**src/rtl/pipe_stage.sv**
```systemverilog
// -----------------------------------------------------------------------------
// pipe_stage
//
// Inter-stage pipeline register with ready/valid flow control and a 2-entry
// skid buffer. Control and datapath fields travel as two packed vectors so
// one block serves every stage boundary (decode/execute/memory/writeback).
// Control bits are zeroed whenever the stage holds no entry, so downstream
// always sees a NOP on a bubble. Datapath bits are only cleared by Reset.
//
// Optional feature: define PIPE_STAGE_STATS_EN to add a saturating 16-bit
// stall counter (cycles with out_valid=1 and out_ready=0) on port
// stall_cycles. Flow behaviour is identical with or without it.
//
// Parameters:
//   CTRL_W        width of the control vector (zeroed on bubbles)
//   DATA_W        width of the datapath vector (held on bubbles)
//
// Ports:
//   CLK           clock, all state changes on the rising edge
//   Reset         synchronous, active-high; overrides flush and handshakes
//   flush         drop every held entry on the next edge
//   in_valid      upstream presents an entry
//   in_ready      stage accepts an entry this cycle (registered state only)
//   in_ctrl       upstream control vector
//   in_data       upstream datapath vector
//   out_valid     stage presents an entry
//   out_ready     downstream accepts the presented entry
//   out_ctrl      presented control vector, all-zero when out_valid=0
//   out_data      presented datapath vector
//   occupancy     number of held entries (0, 1 or 2)
//   stall_cycles  saturating stall count (PIPE_STAGE_STATS_EN only)
// -----------------------------------------------------------------------------
module pipe_stage #(
   parameter int CTRL_W = 8,
   parameter int DATA_W = 128
) (
   input  logic              CLK,
   input  logic              Reset,
   input  logic              flush,
   input  logic              in_valid,
   output logic              in_ready,
   input  logic [CTRL_W-1:0] in_ctrl,
   input  logic [DATA_W-1:0] in_data,
   output logic              out_valid,
   input  logic              out_ready,
   output logic [CTRL_W-1:0] out_ctrl,
   output logic [DATA_W-1:0] out_data,
   output logic [1:0]        occupancy
`ifdef PIPE_STAGE_STATS_EN
   ,
   output logic [15:0]       stall_cycles
`else
`endif
);

   // The state encoding equals the occupancy count, so the main and skid
   // valid bits are decodes of it: main valid in ONE/TWO, skid valid in TWO.
   typedef enum logic [1:0] {
      EMPTY = 2'd0,
      ONE   = 2'd1,
      TWO   = 2'd2
   } state_t;

   state_t            state;
   logic [CTRL_W-1:0] main_ctrl;
   logic [DATA_W-1:0] main_data;
   logic [CTRL_W-1:0] skid_ctrl;
   logic [DATA_W-1:0] skid_data;

   logic main_valid;
   logic in_fire;
   logic out_fire;

   assign main_valid = (state != EMPTY);

   // in_ready depends on registered state only, never on out_ready, so the
   // upstream ready path is cut at this stage.
   assign in_ready  = (state != TWO);
   assign in_fire   = in_valid & in_ready;
   assign out_fire  = main_valid & out_ready;

   assign out_valid = main_valid;
   // main_ctrl is already cleared on every path to EMPTY; the mask makes the
   // bubble-is-NOP guarantee independent of that bookkeeping.
   assign out_ctrl  = main_valid ? main_ctrl : '0;
   assign out_data  = main_data;
   assign occupancy = state;

   // NOTE: this register bank resets every field, data included, because the
   // downstream stage must see a fully defined all-zero word after Reset;
   // state uses non-blocking assignments so every branch reads pre-edge values.
   always_ff @(posedge CLK) begin
      if (Reset) begin
         state     <= EMPTY;
         main_ctrl <= '0;
         main_data <= '0;
         skid_ctrl <= '0;
         skid_data <= '0;
      end else if (flush) begin
         // Any same-cycle in_fire is dropped; data fields keep their values.
         state     <= EMPTY;
         main_ctrl <= '0;
         skid_ctrl <= '0;
      end else begin
         case (state)
            EMPTY: begin
               if (in_fire) begin
                  main_ctrl <= in_ctrl;
                  main_data <= in_data;
                  state     <= ONE;
               end
            end
            ONE: begin
               if (in_fire && out_fire) begin
                  main_ctrl <= in_ctrl;
                  main_data <= in_data;
               end else if (in_fire) begin
                  skid_ctrl <= in_ctrl;
                  skid_data <= in_data;
                  state     <= TWO;
               end else if (out_fire) begin
                  main_ctrl <= '0;
                  state     <= EMPTY;
               end
            end
            TWO: begin
               // No input can be accepted here, so the skid always drains
               // into main before anything new arrives.
               if (out_fire) begin
                  main_ctrl <= skid_ctrl;
                  main_data <= skid_data;
                  skid_ctrl <= '0;
                  state     <= ONE;
               end
            end
            default: begin
               state <= EMPTY;
            end
         endcase
      end
   end

`ifdef PIPE_STAGE_STATS_EN
   // Counts presented-but-refused cycles; saturates, survives flush.
   always_ff @(posedge CLK) begin
      if (Reset) begin
         stall_cycles <= '0;
      end else if (main_valid && !out_ready && (stall_cycles != 16'hFFFF)) begin
         stall_cycles <= stall_cycles + 16'd1;
      end
   end
`else
   // Stall statistics not built.
`endif

endmodule

```
**config.mk**
```make
export PLATFORM = asap7
export DESIGN_NAME = pipe_stage
export DESIGN_NICKNAME = d
export VERILOG_FILES = /design/src/rtl/pipe_stage.sv
export SDC_FILE = /design/constraint.sdc
export NUM_CORES = 1
export LEC_CHECK = 0
export ABC_AREA = 1
export ABC_CLOCK_PERIOD_IN_PS = 260
export BUFFER_PORTS_ARGS = -buffer_cell BUFx4_ASAP7_75t_R
export CAP_MARGIN = 10
export CELL_PAD_IN_SITES_DETAIL_PLACEMENT = 1
export CELL_PAD_IN_SITES_GLOBAL_PLACEMENT = 1
export CORE_MARGIN = 1.5
export CORE_UTILIZATION = 46
export CORNER = BC
export DETAILED_ROUTE_END_ITERATION = 10
export GPL_TIMING_DRIVEN = 0
export PLACE_DENSITY_LB_ADDON = 0.1
export SETUP_SLACK_MARGIN = 15.0
export SLEW_MARGIN = 15
export SYNTH_ARGS = -nofsm -noshare
export SYNTH_HDL_FRONTEND = slang
export SYNTH_SLANG_ARGS = --single-unit
```
**constraint.sdc**
```tcl
# times in ps, capacitances in fF
create_clock -name CLK -period 260 [get_ports CLK]
set_clock_uncertainty 5 [all_clocks]
set_input_delay 39 -clock CLK [delete_from_list [all_inputs] [get_ports CLK]]
set_output_delay 39 -clock CLK [all_outputs]
set_load 0.5 [all_outputs]
```
==> metrics.txt, run 1 <==
# TYPE chip_impl_metric gauge
chip_impl_info{name="outcome",value="complete, no violations"} 1
chip_impl_metric{name="cell_area_after_technology_mapping",unit="um^2"} 235
chip_impl_metric{name="detail-route-antenna-nets",unit=""} 0
chip_impl_metric{name="slew_headroom",unit="%"} 70.4
chip_impl_metric{name="cts_num_sinks",unit=""} 274
chip_impl_metric{name="wire_length_on_m2",unit="um"} 2260
chip_impl_metric{name="hpwlAfterDp",unit="um"} 4350
chip_impl_metric{name="power_per_unit_of_standard_cell_area",unit="nW/um^2"} 13200
chip_impl_metric{name="placement.io_buffers",unit=""} 279
chip_impl_metric{name="h-tree-depth",unit=""} 1
chip_impl_metric{name="drive_gt1_share",unit="%"} 32.5
chip_impl_metric{name="rows",unit=""} 83
chip_impl_metric{name="achievable-frequency",unit="GHz"} 4.27
chip_impl_metric{name="gr-total-overflow",unit=""} 0
chip_impl_metric{name="ys_ff_latch",unit=""} 274
chip_impl_metric{name="fin_crit_sh",unit="%"} 90.0
chip_impl_metric{name="required",unit="ps"} 216
chip_impl_metric{name="design.portCount",unit=""} 281
chip_impl_metric{name="drt_iter0_drc",unit=""} 179
chip_impl_info{name="crit_type",value="reg -> out"} 1
chip_impl_metric{name="maximum_number_of_pins_on_one_net_before_global_route_repair",unit=""} 25
chip_impl_info{name="grt_busiest_layer",value="M2"} 1
chip_impl_metric{name="antennaDiodeCount",unit=""} 0
chip_impl_metric{name="grt.m3_usage",unit="%"} 22.0
chip_impl_metric{name="distinct_cells_synth",unit=""} 27
chip_impl_metric{name="vertical_extent_of_the_die",unit="um"} 25.6
chip_impl_metric{name="final-hold-violation-count",unit=""} 0
chip_impl_metric{name="finish.net_count",unit=""} 2433
chip_impl_metric{name="tns",unit="ps"} 0
chip_impl_metric{name="timing_max_transition_violations_final",unit=""} 0
chip_impl_metric{name="grt_pass1_wl",unit="um"} 8900
chip_impl_metric{name="numCtsBuffers",unit=""} 16
chip_impl_metric{name="min_period",unit="ps"} 234
chip_impl_metric{name="finalWeightedCongestion",unit=""} 0.559
chip_impl_metric{name="synthesis.instances",unit=""} 1858
chip_impl_metric{name="design.die.area",unit="um^2"} 655
chip_impl_info{name="setup_repair_after_global_routing_missed_its_margin",value="no"} 1
chip_impl_metric{name="global_route.usage.total",unit="%"} 10.5
chip_impl_metric{name="m4_wirelength",unit="um"} 422
chip_impl_metric{name="lkg_pwr",unit="nW"} 171
chip_impl_metric{name="layout.core_utilization",unit="%"} 56.3
chip_impl_info{name="worst_setup_path_end_kind",value="primary output"} 1
chip_impl_metric{name="layoutNonFillerInstCount",unit=""} 2467
chip_impl_metric{name="flow.area_growth_from_synthesis",unit="%"} 21.3
chip_impl_metric{name="cap_viol_max_count",unit=""} 0
chip_impl_metric{name="vdd_drop_max",unit="mV"} 6.47
chip_impl_metric{name="die_w",unit="um"} 25.6
chip_impl_metric{name="worstSkewPairLatency",unit="ps"} 67
chip_impl_metric{name="route.detailed.vias_per_inst",unit=""} 6.92
chip_impl_metric{name="m3_length",unit="um"} 2800
chip_impl_metric{name="yosys_warnings",unit=""} 1
chip_impl_info{name="tritoncts",value="done"} 1
chip_impl_metric{name="via_count",unit=""} 17080
chip_impl_info{name="cts_root_buffer",value="BUFx8"} 1
chip_impl_metric{name="placeableCoreArea",unit="um^2"} 506
chip_impl_metric{name="first_global_vias",unit=""} 16620
chip_impl_metric{name="cp_max_fo",unit=""} 10
chip_impl_metric{name="placed_cells",unit=""} 2303
chip_impl_metric{name="detail_route.wl_per_cell",unit="um"} 2.31
chip_impl_metric{name="starting_density_of_the_core",unit="%"} 46.4
chip_impl_metric{name="worst-slew-pin-transition",unit="ps"} 94.8
chip_impl_info{name="hold_path.class",value="in -> reg"} 1
chip_impl_metric{name="globalRoutem4Util",unit="%"} 2.67
chip_impl_metric{name="fillers",unit=""} 3680
chip_impl_metric{name="avgSynthCellArea",unit="um^2"} 0.126
chip_impl_metric{name="synth_fp_nets",unit=""} 1999
chip_impl_metric{name="grtUsagem2",unit="%"} 24.0
chip_impl_metric{name="clk_pin_slew_worst_setup_hold_paths",unit="ps"} 15
chip_impl_metric{name="drt_wl_total",unit="um"} 5710
chip_impl_metric{name="route.detailed.drc",unit=""} 0
chip_impl_metric{name="report.final.setup_viol",unit=""} 0
chip_impl_metric{name="synth-seq-area-share",unit="%"} 34.0
chip_impl_metric{name="worst-endpoint-arrival",unit="ps"} 190
chip_impl_metric{name="post_route_total_power",unit="mW"} 3.75
chip_impl_metric{name="clock_path_buffers",unit=""} 3
chip_impl_metric{name="drt_pre_antenna_iters",unit=""} 4
chip_impl_info{name="setup.worst_path.start_class",value="flop"} 1
[critical path: stages (launching register included)]
cell and delay (ps):
DFFHQNx1 36, BUFx3 21, INVx4 13, BUFx3 27, BUFx4 24
[routing by layer]
| layer | share of wire, % | up-vias |
|---|---|---|
| M7 | 0 | - |
| M6 | 0 | 0 |
| M5 | 3.8 | 0 |
| M4 | 7.4 | 189 |
| M3 | 49 | 676 |
| M2 | 40 | 9370 |
| M1 | - | 6845 |
[cells in the mapped netlist]
master	instances	area, um^2
INVx4	2	0.175
BUFx2	103	7.51
NAND2x1	10	0.875
OA21x2	129	13.2
OA211x2	1	0.117
AO21x1	2	0.175
BUFx4f	2	0.233
BUFx5	1	0.117
OR5x1	8	0.933
DFFHQNx1	274	79.9
AOI21x1	276	32.2
AND3x1	2	0.175
OAI21x1	412	48.1
OR2x2	1	0.0875
BUFx3	30	2.62
NAND2x2	2	0.292
OR3x1	1	0.0875
INVx2	1	0.0583
AND2x2	1	0.0875
BUFx4	1	0.102
BUFx12f	21	5.51
BUFx6f	6	0.875
NOR2x1	28	2.45
NAND3x1	129	20.7
INVx1	413	18.1
BUFx10	1	0.204
NOR2x2	1	0.146
[through the flow]
step,setup WS (ps),hold slack [ps],area (um^2)
after floorplan,67.8,37.5,235
final,25.9,3.62,285
after detailed placement,26.6,38.4,268
after global placement,29.3,38.1,268
after CTS,15.1,0.218,284
after global routing,17.7,0.0542,285
[state kept, by name, indices dropped and copies added, names as in the netlist]
| name | cells |
|---|---|
| skid_data | 128 |
| out_data | 128 |
| skid_ctrl | 8 |
| occupancy | 2 |
| main_ctrl | 8 |
[repair_timing]
| item | CTS | global route |
|---|---|---|
| resized for setup | 4 | 2 |
| setup endpoints to repair | 1 | 3 |
| hold buffers | 132 | 0 |
| endpoints found under the hold margin | 136 | 0 |
| setup buffers | 0 | 5 |
| cloned | 0 | 0 |
[cell families after synthesis]
family / share of synthesized area, %
buffers and inverters: 15.1
AND/OR/NAND/NOR: 11.0
flip-flops: 34.0
AO/OA/AOI/OAI: 39.9
[power by group]
part           internal, mW  total, mW  switching, mW
sequential             1.67       1.69         0.0246
combinational         0.363      0.823          0.460
clock                 0.662       1.24          0.576
total                  2.69       3.75           1.06
[layout make-up]
type / instances / area [um^2] / area share, %
Clock buffer: 25 / 6.21 / 2.18
Sequential cell: 274 / 79.9 / 28.1
Timing Repair Buffer: 416 / 38.5 / 13.5
Multi-Input combinational cell: 1003 / 120 / 42.0
Inverter: 416 / 18.3 / 6.42
Tap cell: 166 / 4.84 / 1.70
Buffer: 165 / 17.3 / 6.06
Clock inverter: 2 / 0.146 / 0.0512
[cells in the final DEF (no fill, tap or decap)]
master / synthesis / routed
AO21x1: 2 / 2
BUFx6f: 6 / 7
BUFx12f: 21 / 21
OA211x2: 1 / 1
NAND3x1: 129 / 129
BUFx2: 103 / 237
AND3x1: 2 / 2
BUFx3: 30 / 36
OA21x2: 129 / 129
BUFx4f: 2 / 4
INVx1: 413 / 413
OR5x1: 8 / 8
INVx4: 2 / 2
BUFx24: 0 / 1
NAND2x1: 10 / 9
NOR2x2: 1 / 1
OR3x1: 1 / 1
AND2x4: 0 / 1
BUFx8: 0 / 3
BUFx5: 1 / 1
AOI21x1: 276 / 276
INVx2: 1 / 1
BUFx4: 1 / 280
BUFx16f: 0 / 14
INVx3: 0 / 2
OR2x2: 1 / 1
NOR2x1: 28 / 28
OAI21x1: 412 / 412
BUFx10: 1 / 1
DFFHQNx1: 274 / 274
BUFx12: 0 / 1
NAND2x2: 2 / 3
[path summary, 6_finish.rpt]
check,to,slack [ps],cells past startpoint,startpoint
worst max-delay path,occupancy[0],26,4,occupancy[0]$_SDFFE_PP0P_
worst min-delay path,main_ctrl[4]$_SDFFE_PP0P_,4,5,in_ctrl[4]
worst max register to register,out_data[11]$_SDFFE_PP0P_,37,10,occupancy[1]$_SDFFE_PP0P_
worst min register to register,out_data[120]$_SDFFE_PP0P_,38,3,out_data[120]$_SDFFE_PP0P_
No activity file was read; power rests on OpenSTA's default activity.
==> inputs of run 2 (changes only) <==
--- a/config.mk
+++ b/config.mk
@@ -11,12 +11,14 @@
 export CAP_MARGIN = 10
 export CELL_PAD_IN_SITES_DETAIL_PLACEMENT = 1
 export CELL_PAD_IN_SITES_GLOBAL_PLACEMENT = 1
+export CORE_ASPECT_RATIO = 1.2
 export CORE_MARGIN = 1.5
 export CORE_UTILIZATION = 46
 export CORNER = BC
 export DETAILED_ROUTE_END_ITERATION = 10
 export GPL_TIMING_DRIVEN = 0
 export PLACE_DENSITY_LB_ADDON = 0.1
+export RECOVER_POWER = 100
 export SETUP_SLACK_MARGIN = 15.0
 export SLEW_MARGIN = 15
 export SYNTH_ARGS = -nofsm -noshare
==> metrics.txt, run 2 (synthesized netlist as in run 1, its figures left out) <==
# TYPE chip_impl_metric gauge
chip_impl_info{name="outcome",value="complete, no violations"} 1
chip_impl_metric{name="rrSetupSlack",unit="ps"} 19
chip_impl_metric{name="clock_path_buffers",unit=""} 3
chip_impl_metric{name="vertical_extent_of_the_die",unit="um"} 27.8
chip_impl_metric{name="min_period",unit="ps"} 243
chip_impl_metric{name="required",unit="ps"} 216
chip_impl_info{name="layout_common_cells",value="INVx1, OAI21x1, BUFx4"} 1
chip_impl_info{name="crit_type",value="reg -> out"} 1
chip_impl_metric{name="clk_pin_slew_worst_setup_hold_paths",unit="ps"} 16
chip_impl_metric{name="final-hold-violation-count",unit=""} 0
chip_impl_info{name="setup_repair_after_global_routing_missed_its_margin",value="no"} 1
chip_impl_metric{name="drt_wl_total",unit="um"} 5760
chip_impl_metric{name="first_global_vias",unit=""} 16707
chip_impl_info{name="setup.worst_path.start_class",value="flop"} 1
chip_impl_metric{name="layout.core_utilization",unit="%"} 56.4
chip_impl_metric{name="detail_route.wl_per_cell",unit="um"} 2.32
chip_impl_metric{name="rows",unit=""} 91
chip_impl_metric{name="tns",unit="ps"} 0
chip_impl_metric{name="grtUsagem2",unit="%"} 23.5
chip_impl_info{name="timing.critical_path.cells",value="BUFx2, INVx4, BUFx2, BUFx4"} 1
chip_impl_metric{name="lkg_pwr",unit="nW"} 170
chip_impl_metric{name="starting_density_of_the_core",unit="%"} 46.5
chip_impl_metric{name="cap_viol_max_count",unit=""} 0
chip_impl_metric{name="route.detailed.drc",unit=""} 0
chip_impl_metric{name="design.die.area",unit="um^2"} 656
chip_impl_metric{name="cp_max_fo",unit=""} 10
chip_impl_metric{name="drt_iter0_drc",unit=""} 188
chip_impl_metric{name="sequential_cell_area",unit="um^2"} 79.9
chip_impl_metric{name="achievable-frequency",unit="GHz"} 4.11
chip_impl_metric{name="finish.net_count",unit=""} 2431
chip_impl_info{name="tritoncts",value="done"} 1
chip_impl_metric{name="m3_length",unit="um"} 2890
chip_impl_metric{name="die_w",unit="um"} 23.6
chip_impl_metric{name="antennaDiodeCount",unit=""} 0
chip_impl_info{name="crit_top_cell",value="BUFx2"} 1
chip_impl_metric{name="worstSkewPairLatency",unit="ps"} 66
chip_impl_metric{name="multi_input_comb_area",unit="um^2"} 119
chip_impl_info{name="layout.cells.most_common",value="INVx1"} 1
chip_impl_metric{name="fillers",unit=""} 3667
chip_impl_metric{name="placeableCoreArea",unit="um^2"} 506
chip_impl_metric{name="design.portCount",unit=""} 281
chip_impl_metric{name="worst-slew-pin-transition",unit="ps"} 95.5
chip_impl_metric{name="cts_num_sinks",unit=""} 274
chip_impl_metric{name="grt_pass1_wl",unit="um"} 9000
chip_impl_metric{name="finish.instance_area",unit="um^2"} 285
chip_impl_info{name="cts_root_buffer",value="BUFx8"} 1
chip_impl_info{name="grt_busiest_layer",value="M2"} 1
chip_impl_metric{name="detail-route-antenna-nets",unit=""} 0
chip_impl_metric{name="max_stage_delay",unit="ps"} 36
chip_impl_metric{name="m4_wirelength",unit="um"} 415
chip_impl_metric{name="route.detailed.vias_per_inst",unit=""} 6.82
chip_impl_metric{name="h-tree-depth",unit=""} 1
chip_impl_metric{name="placement.io_buffers",unit=""} 279
chip_impl_metric{name="grt.m3_usage",unit="%"} 22.4
chip_impl_metric{name="worst-endpoint-arrival",unit="ps"} 199
chip_impl_metric{name="wire_length_on_m2",unit="um"} 2240
chip_impl_metric{name="gr-total-overflow",unit=""} 0
chip_impl_metric{name="maximum_number_of_pins_on_one_net_before_global_route_repair",unit=""} 25
chip_impl_info{name="hold_path.class",value="in -> reg"} 1
chip_impl_metric{name="timing_max_transition_violations_final",unit=""} 0
chip_impl_metric{name="report.final.setup_viol",unit=""} 0
chip_impl_metric{name="power_per_unit_of_standard_cell_area",unit="nW/um^2"} 13500
chip_impl_metric{name="finalWeightedCongestion",unit=""} 0.552
chip_impl_metric{name="drive_gt1_share",unit="%"} 32.2
chip_impl_metric{name="drt_pre_antenna_iters",unit=""} 4
chip_impl_metric{name="post_route_total_power",unit="mW"} 3.84
chip_impl_metric{name="whs",unit="ps"} 2.22
chip_impl_metric{name="flow.area_growth_from_synthesis",unit="%"} 21.3
chip_impl_metric{name="vdd_drop_max",unit="mV"} 7.58
chip_impl_metric{name="via_count",unit=""} 16918
chip_impl_metric{name="fin_crit_sh",unit="%"} 93.6
chip_impl_metric{name="slew_headroom",unit="%"} 70.2
chip_impl_metric{name="globalRoutem4Util",unit="%"} 2.80
chip_impl_info{name="critPathSlowestCell",value="DFFHQNx1"} 1
chip_impl_info{name="worst_setup_path_end_kind",value="primary output"} 1
chip_impl_metric{name="hpwlAfterDp",unit="um"} 4350
chip_impl_metric{name="global_route.usage.total",unit="%"} 10.6
chip_impl_metric{name="dpl_cell_area",unit="um^2"} 269
chip_impl_metric{name="cts_post_setup_buffers_inserted",unit=""} 0
chip_impl_metric{name="numCtsBuffers",unit=""} 16
run 2: cell type report:
type                       count  area share [%]
timing repair buffer         414            13.4
tap                          182            1.86
clock buffer                  25            2.40
buffer                       165            5.91
clock inverter                 2          0.0512
multi-input combinational   1003            41.9
sequential                   274            28.0
inverter                     416            6.42
run 2: per-stage QoR:
stage                     worst slack, ps  cells
final                                16.5   2481
after global routing                 10.2   2481
after CTS                            15.2   2481
after detailed placement             22.9   2319
after global placement               26.4   2319
after floorplan                      67.8   1858
run 2: layer usage:
metal  part of all wire, %  vias to the layer above
M1                       -                     6841
M2                      39                     9272
M3                      50                      630
M4                     7.2                      175
M5                     3.8                        0
M6                       0                        0
M7                       0                        -
run 2: final timing paths:
check / start / endpoint / cells after the start
hold reg to reg: out_data[20]$_SDFFE_PP0P_ / out_data[20]$_SDFFE_PP0P_ / 3
setup / recovery: occupancy[0]$_SDFFE_PP0P_ / occupancy[0] / 4
setup reg to reg: occupancy[0]$_SDFFE_PP0P_ / out_data[75]$_SDFFE_PP0P_ / 9
hold / removal: in_ctrl[4] / skid_ctrl[4]$_SDFFE_PP0P_ / 4
run 2: worst max-delay path: cells and delay by family (launching register included):
kind     cells  cell delay [ps]
buf+inv      4               93
flops        1               36
run 2: power breakdown:
group | internal (mW) | switching [mW]
sequential | 1.67 | 0.0248
clock | 0.746 | 0.585
combinational | 0.361 | 0.459
total | 2.77 | 1.07
run 2: repair_timing:
action,4_1_cts,5_1_grt
hold buffers,135,0
cloned,0,0
endpoints found under the hold margin,138,0
resized for setup,3,3
endpoints found under the setup margin,1,3
==> inputs of run 3 (changes only) <==
--- a/config.mk
+++ b/config.mk
@@ -6,14 +6,14 @@
 export NUM_CORES = 1
 export LEC_CHECK = 0
 export ABC_AREA = 1
-export ABC_CLOCK_PERIOD_IN_PS = 260
-export BUFFER_PORTS_ARGS = -buffer_cell BUFx4_ASAP7_75t_R
+export ABC_CLOCK_PERIOD_IN_PS = 215
+export BUFFER_PORTS_ARGS = -buffer_cell BUFx2_ASAP7_75t_R
 export CAP_MARGIN = 10
 export CELL_PAD_IN_SITES_DETAIL_PLACEMENT = 1
 export CELL_PAD_IN_SITES_GLOBAL_PLACEMENT = 1
 export CORE_ASPECT_RATIO = 1.2
 export CORE_MARGIN = 1.5
-export CORE_UTILIZATION = 46
+export CORE_UTILIZATION = 41
 export CORNER = BC
 export DETAILED_ROUTE_END_ITERATION = 10
 export GPL_TIMING_DRIVEN = 0
==> constraint.sdc (replaced) <==
# times in ps, capacitances in fF
create_clock -name CLK -period 215 [get_ports CLK]
set_clock_uncertainty 5 [all_clocks]
set_input_delay 32.25 -clock CLK [delete_from_list [all_inputs] [get_ports CLK]]
set_output_delay 32.25 -clock CLK [all_outputs]
set_load 0.5 [all_outputs]
==> metrics.txt, run 3 (synthesized netlist as in run 1, its figures left out) <==
# TYPE chip_impl_metric gauge
chip_impl_metric{name="p_clk_share",unit="%"} 31.9
chip_impl_metric{name="power_per_unit_of_standard_cell_area",unit="nW/um^2"} 15300
chip_impl_metric{name="vertical_extent_of_the_die",unit="um"} 29.2
chip_impl_metric{name="route.detailed.drc",unit=""} 0
chip_impl_metric{name="drt_iter0_drc",unit=""} 231
chip_impl_metric{name="clock_path_buffers",unit=""} 3
chip_impl_info{name="worst_setup_path_end_kind",value="primary output"} 1
chip_impl_info{name="crit_top_cell",value="BUFx3"} 1
chip_impl_metric{name="m4_wirelength",unit="um"} 481
chip_impl_metric{name="numCtsBuffers",unit=""} 17
chip_impl_metric{name="rows",unit=""} 96
chip_impl_metric{name="wire_length_on_m2",unit="um"} 2560
chip_impl_info{name="cts_root_buffer",value="BUFx8"} 1
chip_impl_metric{name="worstSkewPairLatency",unit="ps"} 66
chip_impl_metric{name="fin_crit_sh",unit="%"} 103
chip_impl_info{name="crit-reg2reg-launch",value="occupancy[1]$_SDFFE_PP0P_"} 1
chip_impl_metric{name="timing_max_transition_violations_final",unit=""} 0
chip_impl_metric{name="route.detailed.vias_per_inst",unit=""} 6.67
chip_impl_metric{name="cp_max_fo",unit=""} 9
chip_impl_metric{name="slew_headroom",unit="%"} 70.2
chip_impl_metric{name="post_route_total_power",unit="mW"} 4.76
chip_impl_metric{name="clk_pin_slew_worst_setup_hold_paths",unit="ps"} 14
chip_impl_info{name="setup_repair_after_global_routing_missed_its_margin",value="yes"} 1
chip_impl_metric{name="placeableCoreArea",unit="um^2"} 565
chip_impl_metric{name="flow.area_growth_from_synthesis",unit="%"} 32.6
chip_impl_metric{name="pre_cts_ws",unit="ps"} -10.4
chip_impl_metric{name="h-tree-depth",unit=""} 1
chip_impl_metric{name="gr-total-overflow",unit=""} 0
chip_impl_metric{name="worst-slew-pin-transition",unit="ps"} 95.2
chip_impl_info{name="critPathSlowestCell",value="DFFHQNx1"} 1
chip_impl_metric{name="drt_pre_antenna_iters",unit=""} 4
chip_impl_metric{name="p_switching",unit="mW"} 1.41
chip_impl_info{name="hold_path.class",value="in -> reg"} 1
chip_impl_metric{name="tns",unit="ps"} -258
chip_impl_info{name="outcome",value="finished with violations"} 1
chip_impl_metric{name="pwr-share-comb",unit="%"} 25.1
chip_impl_metric{name="drive_gt1_share",unit="%"} 41.0
chip_impl_metric{name="whs",unit="ps"} 2.02
chip_impl_metric{name="max_stage_delay",unit="ps"} 39
chip_impl_metric{name="cts_num_sinks",unit=""} 274
chip_impl_metric{name="design.die.area",unit="um^2"} 726
chip_impl_metric{name="final-hold-violation-count",unit=""} 0
chip_impl_metric{name="cap_viol_max_count",unit=""} 0
chip_impl_metric{name="design.portCount",unit=""} 281
chip_impl_metric{name="detail-route-antenna-nets",unit=""} 0
chip_impl_metric{name="setup_ws",unit="ps"} -7.13
chip_impl_metric{name="global_route.usage.total",unit="%"} 10.3
chip_impl_metric{name="power.switching_fraction",unit="%"} 29.7
chip_impl_info{name="layout_common_cells",value="BUFx2, INVx1, OAI21x1"} 1
chip_impl_info{name="setup.worst_path.start_class",value="flop"} 1
chip_impl_info{name="critical_path.endpoint",value="out_ctrl[1]"} 1
chip_impl_info{name="timing.rr.end",value="out_data[20]$_SDFFE_PP0P_"} 1
chip_impl_metric{name="vdd_drop_max",unit="mV"} 11.7
chip_impl_metric{name="detail_route.wl_per_cell",unit="um"} 2.40
chip_impl_metric{name="die_w",unit="um"} 24.9
chip_impl_info{name="tritoncts",value="done"} 1
chip_impl_metric{name="worst-endpoint-arrival",unit="ps"} 185
chip_impl_metric{name="maximum_number_of_pins_on_one_net_before_global_route_repair",unit=""} 23
chip_impl_metric{name="required",unit="ps"} 178
chip_impl_metric{name="report.final.setup_viol",unit=""} 79
chip_impl_metric{name="finish.net_count",unit=""} 2643
chip_impl_metric{name="placement.io_buffers",unit=""} 279
chip_impl_info{name="layout.cells.most_common",value="BUFx2"} 1
chip_impl_metric{name="m3_length",unit="um"} 3250
chip_impl_metric{name="min_period",unit="ps"} 222
chip_impl_info{name="timing.critical_path.cells",value="BUFx6f, BUFx3, AND2x4, NOR2x1, BUFx3"} 1
chip_impl_metric{name="power.internal",unit="mW"} 3.35
chip_impl_metric{name="p_seq_share",unit="%"} 43.0
chip_impl_metric{name="antennaDiodeCount",unit=""} 0
chip_impl_metric{name="via_count",unit=""} 18038
chip_impl_metric{name="achievable-frequency",unit="GHz"} 4.50
chip_impl_metric{name="first_global_vias",unit=""} 17774
chip_impl_info{name="crit_type",value="reg -> out"} 1
chip_impl_metric{name="worst_r2r_path_depth",unit=""} 11
chip_impl_metric{name="starting_density_of_the_core",unit="%"} 41.5
chip_impl_metric{name="rrSetupSlack",unit="ps"} -7
chip_impl_metric{name="grt_pass1_wl",unit="um"} 9770
chip_impl_info{name="critical_path.startpoint",value="occupancy[1]$_SDFFE_PP0P_"} 1
chip_impl_metric{name="lkg_pwr",unit="nW"} 192
chip_impl_info{name="failed_checks",value="setup timing"} 1
chip_impl_metric{name="drt_wl_total",unit="um"} 6480
chip_impl_metric{name="hpwlAfterDp",unit="um"} 4450
chip_impl_metric{name="finalWeightedCongestion",unit=""} 0.560
==> run 3: metal layers <==
layer | vias to the layer above | GRT usage (%) | share of wire, %
M1 | 7208 | - | -
M2 | 9961 | 23.6 | 40
M3 | 692 | 21.8 | 50
M4 | 177 | 2.79 | 7.4
M5 | 0 | 1.86 | 2.9
M6 | 0 | 0 | 0
M7 | - | 0 | 0
==> run 3: repair_timing <==
item	CTS	global route
hold buffers	274	0
setup endpoints to repair	252	267
setup buffers	12	38
resized for setup	125	167
cloned	11	11
endpoints found under the hold margin	272	0
pin swaps	16	67
==> run 3: layout make-up <==
| cell class | count | area (um^2) |
|---|---|---|
| fill | 3975 | 254 |
| tap | 192 | 5.60 |
| inverter | 416 | 18.4 |
| buffer | 165 | 20.7 |
| timing repair buffer | 625 | 52.0 |
| multi-input combinational | 1003 | 129 |
| sequential | 274 | 79.9 |
| clock buffer | 27 | 6.20 |
| clock inverter | 2 | 0.175 |
==> run 3: worst min-delay path by stage <==
stage | startpoint | to | depth (start not counted)
after floorplan | out_data[0]$_SDFFE_PP0P_ | out_data[0]$_SDFFE_PP0P_ | 3
after global placement | out_data[33]$_SDFFE_PP0P_ | out_data[33]$_SDFFE_PP0P_ | 3
after detailed placement | out_data[27]$_SDFFE_PP0P_ | out_data[27]$_SDFFE_PP0P_ | 3
after CTS | in_data[27] | out_data[27]$_SDFFE_PP0P_ | 6
after global routing | in_data[113] | skid_data[113]$_SDFFE_PP0P_ | 5
final | in_data[113] | skid_data[113]$_SDFFE_PP0P_ | 5
==> run 3: power groups by stage <==
| stage | logic, mW | registers, mW | clock network (mW) |
|---|---|---|---|
| 5_1_grt | 1.25 | 2.05 | 1.59 |
| 2_1_floorplan | 0.667 | 2.11 | 0 |
| 6_report | 1.20 | 2.05 | 1.52 |
| 3_3_place_gp | 0.878 | 2.11 | 0 |
| 4_1_cts | 1.07 | 2.05 | 1.53 |
| 3_5_place_dp | 0.885 | 2.11 | 0 |
==> run 3: critical path: cells and delay by family (launching register included) <==
family,cells,cell delay [ps]
buffers and inverters,3,45
flip-flops,1,39
AND/OR/NAND/NOR,2,30
==> run 3: per-stage QoR <==
step | cell area [um^2] | util (%) | cells
2_1_floorplan | 235 | - | 1858
3_3_place_gp | 261 | 46.1 | 2329
3_5_place_dp | 261 | 46.1 | 2329
4_1_cts | 296 | 52.3 | 2655
5_1_grt | 312 | 55.1 | 2704
6_report | 312 | 55.1 | 2704
